**src/rtl/logic_op_unit.sv**
```systemverilog
// Registered two-operand bitwise logic unit with eight functions and a
// built-in sequencer that sweeps every (a,b) combination through the latched function.
module logic_op_unit #(
  parameter int WIDTH = 4
) (
  input  logic             clk,
  input  logic             rst,
  input  logic [2:0]       op,
  input  logic             in_valid,
  input  logic [WIDTH-1:0] a,
  input  logic [WIDTH-1:0] b,
  input  logic             sweep_start,
  output logic [WIDTH-1:0] y,
  output logic [WIDTH-1:0] out_a,
  output logic [WIDTH-1:0] out_b,
  output logic             out_valid,
  output logic             busy,
  output logic             done
);

  localparam int CW = 2 * WIDTH;

  typedef enum logic {
    IDLE  = 1'b0,
    SWEEP = 1'b1
  } state_t;

  state_t           state_reg, state_next;
  logic [CW-1:0]    cnt_reg, cnt_next;
  logic [2:0]       op_reg, op_next;
  logic [WIDTH-1:0] y_reg, y_next;
  logic [WIDTH-1:0] out_a_reg, out_a_next;
  logic [WIDTH-1:0] out_b_reg, out_b_next;
  logic             out_valid_reg, out_valid_next;
  logic             busy_reg, busy_next;
  logic             done_reg, done_next;

  logic             in_sweep;
  logic [2:0]       fn_sel;
  logic [WIDTH-1:0] opd_a, opd_b, fn_out;

  function automatic logic [WIDTH-1:0] logic_fn(input logic [2:0] f,
                                                input logic [WIDTH-1:0] x,
                                                input logic [WIDTH-1:0] z);
    logic [WIDTH-1:0] r;
    case (f)
      3'd0:    r = x & z;
      3'd1:    r = x | z;
      3'd2:    r = x ^ z;
      3'd3:    r = ~(x ^ z);
      3'd4:    r = ~(x & z);
      3'd5:    r = ~(x | z);
      3'd6:    r = ~x | z;
      default: r = x | ~z;
    endcase
    return r;
  endfunction

  // One shared evaluator: the sweep feeds it counter halves (B fastest) and the latched op.
  assign in_sweep = (state_reg == SWEEP);
  assign fn_sel   = in_sweep ? op_reg : op;
  assign opd_a    = in_sweep ? cnt_reg[CW-1:WIDTH] : a;
  assign opd_b    = in_sweep ? cnt_reg[WIDTH-1:0] : b;
  assign fn_out   = logic_fn(fn_sel, opd_a, opd_b);

  always_comb begin
    state_next     = state_reg;
    cnt_next       = cnt_reg;
    op_next        = op_reg;
    y_next         = y_reg;
    out_a_next     = out_a_reg;
    out_b_next     = out_b_reg;
    out_valid_next = 1'b0;
    busy_next      = busy_reg;
    done_next      = 1'b0;
    case (state_reg)
      IDLE: begin
        if (sweep_start) begin
          op_next    = op;
          cnt_next   = '0;
          busy_next  = 1'b1;
          state_next = SWEEP;
        end else if (in_valid) begin
          y_next         = fn_out;
          out_a_next     = opd_a;
          out_b_next     = opd_b;
          out_valid_next = 1'b1;
        end
      end
      SWEEP: begin
        y_next         = fn_out;
        out_a_next     = opd_a;
        out_b_next     = opd_b;
        out_valid_next = 1'b1;
        if (&cnt_reg) begin
          done_next  = 1'b1;
          busy_next  = 1'b0;
          cnt_next   = '0;
          state_next = IDLE;
        end else begin
          cnt_next = cnt_reg + CW'(1);
        end
      end
      default: state_next = IDLE;
    endcase
  end

  always_ff @(posedge clk) begin
    if (rst) begin
      state_reg     <= IDLE;
      cnt_reg       <= '0;
      op_reg        <= '0;
      y_reg         <= '0;
      out_a_reg     <= '0;
      out_b_reg     <= '0;
      out_valid_reg <= 1'b0;
      busy_reg      <= 1'b0;
      done_reg      <= 1'b0;
    end else begin
      state_reg     <= state_next;
      cnt_reg       <= cnt_next;
      op_reg        <= op_next;
      y_reg         <= y_next;
      out_a_reg     <= out_a_next;
      out_b_reg     <= out_b_next;
      out_valid_reg <= out_valid_next;
      busy_reg      <= busy_next;
      done_reg      <= done_next;
    end
  end

  assign y         = y_reg;
  assign out_a     = out_a_reg;
  assign out_b     = out_b_reg;
  assign out_valid = out_valid_reg;
  assign busy      = busy_reg;
  assign done      = done_reg;

endmodule

```
**config.mk**
```make
export PLATFORM = ihp-sg13g2
export DESIGN_NAME = logic_op_unit
export DESIGN_NICKNAME = d
export VERILOG_FILES = /design/src/rtl/logic_op_unit.sv
export SDC_FILE = /design/constraint.sdc
export NUM_CORES = 1
export LEC_CHECK = 0
export BUFFER_PORTS_ARGS = -buffer_cell sg13g2_buf_2
export CORE_ASPECT_RATIO = 1.25
export CORE_MARGIN = 18
export CORE_UTILIZATION = 45
export CTS_CLUSTER_DIAMETER = 100
export DETAILED_ROUTE_END_ITERATION = 10
export GPL_ROUTABILITY_DRIVEN = 0
export PLACE_DENSITY = 0.7
export SYNTH_ARGS = -nofsm -noshare
export SYNTH_HDL_FRONTEND = slang
export SYNTH_SLANG_ARGS = --single-unit
```
**constraint.sdc**
```tcl
create_clock -name clk -period 2.6 [get_ports clk]
set_input_delay 0.13 -clock clk [delete_from_list [all_inputs] [get_ports clk]]
set_output_delay 0.13 -clock clk [all_outputs]
set_load 0.1 [all_outputs]
```
==> results of run 1 <==
layout by cell type (no fill, tap or decap), types with 10 or more instances in the layout:
| cell type | count |
|---|---|
| nor2_1 | 32 |
| buf_2 | 29 |
| dfrbpq_1 | 27 |
| tiehi | 27 |
| o21ai_1 | 19 |
| nand2_1 | 17 |
| a21oi_1 | 17 |
| mux2_1 | 16 |
| buf_1 | 13 |
| and2_1 | 10 |
routing by layer:
layer / vias to the layer above / track usage (%) / routed length [um]
Metal5: - / 0 / 0
Metal1: 821 / - / -
Metal4: 0 / 0 / 151
Metal3: 15 / 8.646 / 2440
Metal2: 659 / 15.19 / 3188
area by class of cell:
type | count | area (sq um) | area share [%]
tie | 27 | 196.0 | 5.463
clock buffer | 5 | 72.58 | 2.023
timing repair buffer | 42 | 357.4 | 9.965
multi-input combinational | 157 | 1595 | 44.46
clock inverter | 1 | 5.443 | 0.1517
inverter | 7 | 38.10 | 1.062
sequential | 27 | 1323 | 36.87
path summary, 6_finish.rpt:
check / startpoint / to
min: op[0] / op_reg[0]
max reg2reg: in_sweep / y[1]
max: in_sweep / y[1]
min reg2reg: y[2] / y[2]
tightest hold or removal path, cell delays in order:
cell     delay, ns
buf_2         0.06
nand2_1       0.03
a21oi_1       0.05
report_power, final:
group / switching [mW] / total (mW) / internal, mW
Clock: 0.0899 / 0.162 / 0.0724
Sequential: 0.00900 / 0.598 / 0.589
Combinational: 0.142 / 0.207 / 0.0647
Total: 0.241 / 0.967 / 0.726
logic make-up (layout without fill, tap and decap cells):
family / count (synthesis) / count (layout) / share of synthesized area (%)
and+or+nand+nor: 89 / 89 / 23.29
buffers and inverters: 19 / 55 / 9.337
other: 1 / 27 / 0.2250
xor gates and xnor gates: 3 / 3 / 1.350
muxes: 18 / 18 / 10.24
AOI/OAI and AO/OA: 47 / 47 / 14.56
DFF: 27 / 27 / 41.00
metrics by stage:
step                setup WS, ns  power (mW)  cells  cell area [sq um]  hold slack, ns
finish                    0.9640      0.9671    266               3587          0.1044
global route              0.8306       1.011    266               3587         0.09449
CTS                       0.9768      0.9750    266               3587         0.09702
detailed placement        0.9937      0.8126    260               3509          0.2796
global placement           1.060      0.8101    260               3509          0.2763
floorplan                  1.500      0.7879    230               3415          0.2358
==> run metrics, run 1 <==
status completed; top cell type's share of synthesized area 41.00%; TritonCTS clock tree built; Pwr Density between 200 and 300 nW/um^2; routed vias 1495; cell mode on critical path buf_1; Final period util 62.92%; initial antenna violation count 0; Syn-to-layout area delta 11.19%; max-fanout violation count 0; post-layout min period 1.636 ns; critical path required time 2.69 ns; post-route setup TNS 0 ns; RSZ-0062 raised after global routing false; Seq/Total Area, Yosys 41.00%; Final Hold Vio Count 0; type of origin of the critical path flip-flop; Worst-Skew Late Latency around 0.2 ns; Mean Syn Cell Area 15.81 sq um; ys flop type dfrbpq_1; worst-path cell chain buf_1 > buf_1 > buf_1 > mux2_2 > nor2_1 > a22oi_1 > a21o_1 > a21o_1; Setup Skew roughly 0.0054 ns; routed wire length around 5800 um; Max Cap Viol 0; WP buf/inv 3; hold path depth 3; Final ANT Viol Nets 0; top-count cell post-synth nor2_1; vias in the first global route 1532; top cells by count, synth 32 x nor2_1, 27 x dfrbpq_1, 19 x o21ai_1; Synth Register Bits 27; Distinct cells, synth 28; clock tree buffer depth 2; Die Width 111.7 um; post-CTS resize count 0; Crit Path Class flip-flop to flip-flop; H-tree levels 2; final net count between 200 and 300; max incr delay on CP 0.26 ns; peak supply drop roughly 1.9 mV; dpl hpwl 4492 um; DIE HEIGHT 130.7 um; reg2reg path depth 8; vias per std cell roughly 5.6; Reg2Reg Setup Slack 0.96 ns; Leakage 210.7 nW; Remaining DRCs 0; synth top area cells dfrbpq_1 41%, mux2_1 9.0%, nor2_1 7.2%; crit-path max FO 8; Reg clk slew, reported paths 0.05 ns; worst-margin pin slew 0.2934 ns; die area 14600 sq um; worst hold path type input pin to flip-flop; area of the mapped netlist 3226 sq um; Port Buffer Count 29; TritonCTS Buffers 5; drt wl/cell 21.73 um; CTS Hold Buffers Added 0; first-pass GRT wire length 9453 um; Tap Cells 0; Ys Warns 1; Rel. slew slack 88.30%; crit end category flip-flop; ANT cells 0; total gr overflow 0; Ports 30; gr usage total between 5 and 6%; DRT Pass-1 Iters 4; largest net degree at the start of global routing 9; post-synth top area cell dfrbpq_1; Initial Util 47.19%; critical path arrival 1.72 ns; CP Depth 8; CTS Sinks 27; starting DRC count in detailed routing 124; FILL cells 427; Top delay family on crit path buffers and inverters; post-synthesis instance total around 200; Slew Limit Fails 0; layout cell share with drive strength beyond 1 between 10% and 20%; Fmax achieved between 600 and 700 MHz; Core Box Area 6837 sq um; setup bufs post-CTS 0; Final setup violation count 0; Layout Utilization 52.47%; Largest register FFs 8; slowest CP cell mux2_2; Root Driver buf_4; cell row count 24
Power figures use the tool's default switching activity.
==> run 2, diff against run 1 <==
- ABC_AREA: default -> 1
- PLACE_DENSITY: 0.7 -> 0.73
- clock period: 2.6 -> 1.3 ns (I/O delays scaled with it)
==> run metrics, run 2 <==
type of origin of the critical path flip-flop; worst-path cell chain buf_2 > nand2_1 > nand2_1 > nand2_1 > nand2_1 > nor2_1 > nor2_1 > nand3_1 > nor2b_1 > nor2b_2; top-count cell post-synth nand2_1; area of the mapped netlist 3202 sq um (-0.73%); peak supply drop 6.692 mV (+260%); Setup Skew 0.002526 ns (-0.002916 ns); reg2reg path depth 10 (+2); Core Box Area 6793 sq um (-0.64%); Final setup violation count 0 (unchanged); total gr overflow 0 (unchanged); Syn-to-layout area delta 17.85%; sw power 0.4959 mW (+110%); post-synthesis mux area share 0% (-10 points); commonest non-fill, non-tap cell in the layout nand2_1; Initial Util 47.14% (about the same); crit-path max FO 8 (unchanged); hold_sp op[2]; ANT cells 0 (unchanged); Net Sw Frac 25.52% (+0.62 points); max incr delay on CP 0.24 ns (-0.02 ns); Ys Warns 1 (unchanged); critical path required time 1.39 ns (-1.30 ns); starting DRC count in detailed routing 87 (-30%); max-fanout violation count 0 (unchanged); H-tree levels 2 (unchanged); simple-gate area share of the yosys netlist 37.85% (+15 points); routed vias 1693 (+13%); largest net degree at the start of global routing 9 (unchanged); Mean Syn Cell Area 12.32 sq um (-22%); slowest CP cell dfrbpq_1; top cells by count, synth 77 x nand2_1, 44 x nor2_1, 35 x inv_1; layout cell share with drive strength beyond 1 15.66% (+2.1 points); post-synth top area cell dfrbpq_1; FILL cells 425 (-0.47%); Port Buffer Count 29 (unchanged); Sequential Power Share 61.5% (-0.3 points); hold path depth 3 (unchanged); synth top area cells dfrbpq_1 41%, nand2_1 17%, nor2_1 10%; Seq/Total Area, Yosys 41.30% (+0.30 points); DIE HEIGHT 130.3 um (-0.27%); TritonCTS clock tree built; Layout Utilization 55.56% (+3.1 points); Reg clk slew, reported paths 0.05 ns (about the same); DRT Pass-1 Iters 4 (unchanged); Die Width 111.5 um (-0.25%); Rel. slew slack 91.36% (+3.1 points); combinational family with the most area after synthesis simple AND/OR/NAND/NOR gates; routed wire length 5797 um (+0.31%); crit end category flip-flop; TritonCTS Buffers 5 (unchanged); reg-to-reg startpoint in_sweep; post-layout min period 1.189 ns (-0.4475 ns); final net count 348 (+23%); Slew Limit Fails 0 (unchanged); top cell type's share of synthesized area 41.30% (+0.30 points); cell mode on critical path nand2_1; Synth Register Bits 27 (unchanged); Leakage 196.9 nW (-6.6%); post-route setup TNS 0 ns (unchanged); critical path arrival 1.27 ns (-0.45 ns); Distinct cells, synth 21 (-25%); Fmax achieved 841.3 MHz (+38%); status completed; Pwr Density 514.8 nW/um^2 (+91%); Root Driver buf_4; Final period util 91.43% (+29 points); final instance area 3774 sq um (+5.2%); first-pass GRT wire length 9194 um (-2.7%); cell row count 24 (unchanged); most frequent cells in the layout 77 x nand2_1, 41 x nor2_1, 35 x inv_1; vias per std cell 5.099 (-9.3%); XOR/XNOR Fraction of Synth Area 0% (-1.3 points); worst hold path type input pin to flip-flop; Compound-Gate Fraction of Synth Area 10.31% (-4.3 points); Crit Path Class flip-flop to flip-flop; Logic pwr share 22.0% (+0.6 points); ys flop type dfrbpq_1; Remaining DRCs 0 (unchanged); initial antenna violation count 0 (unchanged); Final ANT Viol Nets 0 (unchanged); dpl hpwl 4739 um (+5.5%); gr usage total 5.625% (-0.15 points); Max Cap Viol 0 (unchanged); Final Hold Vio Count 0 (unchanged); die area 14520 sq um (-0.51%); Ports 30 (unchanged); post-synthesis instance total 260 (+27%); CP Launch Point in_sweep; clock tree buffer depth 2 (unchanged); Tap Cells 0 (unchanged); Clk pwr share 16.4% (-0.4 points); drt wl/cell 17.46 um (-20%); CTS Sinks 27 (unchanged); vias in the first global route 1592 (+3.9%); RSZ-0062 raised after global routing false; Largest register FFs 8 (unchanged); worst-margin pin slew 0.2166 ns (-0.07674 ns); Worst-Skew Late Latency 0.19 ns (about the same); DP Area 3629 sq um (+3.4%); Internal 1.447 mW (+99%); Total Power 1.943 mW (+100%)
run 2: changes by cell type after synthesis, sizes merged, moves of 3 or more:
cell / delta
inv: +28
a21o: -4
xor2: -3
nor3: -4
buf: -4
nor2: +15
mux2: -18
nand4: -3
o21ai: -5
nand3: +12
nand2: +60
and2: -10
a221oi: -3
run 2: area by class of cell:
cell class / count / area (sq um) / share of cell area, %
multi-input combinational: 189 / 1562 / 41.39
sequential: 27 / 1323 / 35.05
timing repair buffer: 48 / 422.8 / 11.20
tie: 27 / 196.0 / 5.192
inverter: 35 / 192.3 / 5.096
clock buffer: 5 / 72.58 / 1.923
clock inverter: 1 / 5.443 / 0.1442
run 2: logic make-up (layout without fill, tap and decap cells):
kind of cell	count (synthesis)	after routing
AND/OR/NAND/NOR	154	154
buffers and inverters	43	89
AO/OA/AOI/OAI	35	35
flip-flops	27	27
other	1	27
run 2: power groups by stage:
stage,Sequential (mW),Clock [mW],Combinational [mW]
2_1_floorplan,1.34,0,0.203
5_1_grt,1.20,0.365,0.470
4_1_cts,1.19,0.335,0.419
6_report,1.20,0.319,0.428
3_3_place_gp,1.21,0,0.415
3_5_place_dp,1.21,0,0.418
run 2: worst paths after layout:
path,end,slack (ns)
max reg2reg,y[2],0.11
min reg2reg,out_a[0],0.29
min,op_reg[2],0.06
max,y[2],0.11
run 2: critical path, delay by kind of cell, from the launching register on:
family | cells | cell delay, ns
simple gates | 9 | 0.69
flops | 1 | 0.24
buf+inv | 1 | 0.15
run 2: through the flow:
stage | hold slack [ns] | setup slack (ns) | instances
final | 0.05630 | 0.1114 | 332
after global routing | 0.04076 | 0.0008082 | 332
after CTS | 0.04721 | 0.06701 | 328
after detailed placement | 0.2598 | 0.08732 | 322
after global placement | 0.2576 | 0.09986 | 322
after floorplan | 0.1681 | 0.2133 | 286
run 2: metal layers:
layer   wire (um)  GRT usage, %
Metal5          6             0
Metal4        193             0
Metal3       2340         8.050
Metal2       3256         15.30
run 2: repair_timing:
item / 4_1_cts / 5_1_grt
hold buffers: 0 / 0
setup buffers: 0 / 4
resized for setup: 0 / 8
hold endpoints to repair: 0 / 0
setup endpoints to repair: 0 / 8
==> run 3, diff against run 2 <==
- PLACE_DENSITY: 0.73 -> default
- PLACE_DENSITY_LB_ADDON: default -> 0.15
==> run metrics, run 3 (synthesized netlist as in run 2, its figures left out) <==
TritonCTS clock tree built; layout cell share with drive strength beyond 1 14.85% (-0.81 points); ANT cells 0 (unchanged); Setup Skew 0.005512 ns (+0.002986 ns); dpl hpwl 4615 um (-2.6%); Net Sw Frac 25.47% (-0.054 points); status completed; commonest non-fill, non-tap cell in the layout nand2_1; DP Cell Count 321 (-0.31%); CTS Hold Buffers Added 0 (unchanged); Remaining DRCs 0 (unchanged); type of origin of the critical path flip-flop; largest net degree at the start of global routing 9 (unchanged); Port Buffer Count 29 (unchanged); crit-path max FO 7 (-1); CTS Sinks 27 (unchanged); Core Box Area 6793 sq um (unchanged); Root Driver buf_4; Internal 1.447 mW (about the same); Fmax achieved 839.7 MHz (-0.19%); RSZ-0062 raised after global routing true; final net count 346 (-0.57%); gr usage total 5.675% (+0.049 points); crit end category flip-flop; most frequent cells in the layout 73 x nand2_1, 43 x nor2_1, 35 x inv_1; Ports 30 (unchanged); Leakage 196.3 nW (-0.30%); Final Hold Vio Count 0 (unchanged); vias per std cell 5.112 (+0.25%); worst-margin pin slew 0.2306 ns (+0.01395 ns); Tap Cells 0 (unchanged); DIE HEIGHT 130.3 um (unchanged); Layout Utilization 55.45% (-0.11 points); Final ANT Viol Nets 0 (unchanged); post-route setup slack 0.1092 ns (-0.002256 ns); Crit Path Class flip-flop to flip-flop; Clk pwr share 16.5% (about the same); routed vias 1687 (-0.35%); Final setup violation count 0 (unchanged); critical path arrival 1.27 ns (about the same); Pwr Density 515.4 nW/um^2 (+0.11%); final std cells w/o fill 330 (-0.60%); sw power 0.4944 mW (-0.30%); total gr overflow 0 (unchanged); post-layout min period 1.191 ns (+0.002256 ns); first-pass GRT wire length 9194 um (unchanged); Worst-Skew Late Latency 0.20 ns (about the same); drt wl/cell 17.25 um (-1.2%); Place WS 0.1072 ns (+0.01986 ns); Rel. slew slack 90.80% (-0.56 points); DRT Pass-1 Iters 4 (unchanged); TritonCTS Buffers 5 (unchanged); Slew Limit Fails 0 (unchanged); Max Cap Viol 0 (unchanged); max-fanout violation count 0 (unchanged); Logic pwr share 22.0% (about the same); starting DRC count in detailed routing 73 (-16%); vias in the first global route 1614 (+1.4%); Sequential Power Share 61.5% (about the same); initial antenna violation count 0 (unchanged); Syn-to-layout area delta 17.62%; Die Width 111.5 um (unchanged); routed wire length 5694 um (-1.8%); worst hold path type input pin to flip-flop; Final period util 91.60% (+0.17 points); Largest register FFs 8 (unchanged); peak supply drop 5.337 mV (-20%); cell row count 24 (unchanged); die area 14520 sq um (unchanged); Reg clk slew, reported paths 0.05 ns (about the same); clock tree buffer depth 2 (unchanged); H-tree levels 2 (unchanged); critical path required time 1.38 ns (about the same); Initial Util 47.14% (unchanged)
[run 3: timing repair]
action / CTS / global route
endpoints found under the setup margin: 0 / 7
setup buffers: 0 / 3
gates resized for setup: 0 / 8
[run 3: path summary, 6_finish.rpt]
kind	from	endpoint	slack (ns)	cells after the start
setup reg to reg	in_sweep	y[3]	0.11	11
setup / recovery	in_sweep	y[3]	0.11	11
hold reg to reg	out_a[0]	out_a[0]	0.29	2
hold / removal	op[2]	op_reg[2]	0.04	3
[run 3: critical path, cell delays in order, from the launching register on]
cell	delay (ns)
dfrbpq_1	0.21
buf_1	0.16
nand2_1	0.10
inv_1	0.05
nor2_2	0.05
nor3_1	0.11
buf_1	0.15
nor2_1	0.05
nand2_1	0.04
nand2_1	0.04
nor2b_1	0.07
nor2b_1	0.04
[run 3: power by group through the flow]
stage                     clock network (mW)  logic [mW]  registers, mW
after floorplan                            0       0.203           1.34
after global placement                     0       0.420           1.21
after detailed placement                   0       0.421           1.21
after CTS                              0.341       0.422           1.19
after global routing                   0.372       0.472           1.20
final                                  0.320       0.427           1.19
[run 3: routing by layer]
metal | track usage, % | vias to the layer above | wire length, um
Metal1 | - | 940 | -
Metal2 | 15.23 | 716 | 3254
Metal3 | 8.273 | 31 | 2266
Metal4 | 0 | 0 | 174
Metal5 | 0 | - | 0
[run 3: through the flow]
| stage | power, mW | area, sq um | hold WS [ns] | TNS (ns) |
|---|---|---|---|---|
| 2_1_floorplan | 1.548 | 3391 | 0.1681 | 0 |
| 4_1_cts | 1.957 | 3714 | 0.03504 | 0 |
| 5_1_grt | 2.040 | 3767 | 0.03020 | -0.02300 |
| 3_3_place_gp | 1.628 | 3636 | 0.2484 | 0 |
| 3_5_place_dp | 1.631 | 3636 | 0.2540 | 0 |
| 6_report | 1.941 | 3767 | 0.04214 | 0 |
[run 3: layout make-up]
type                            count  area, sq um
Multi-Input combinational cell    189         1560
Inverter                           35        192.3
Clock inverter                      1        5.443
Clock buffer                        5        72.58
Tie cell                           27        196.0
Sequential cell                    27         1323
Fill cell                         428         3026
Timing Repair Buffer               46        417.3
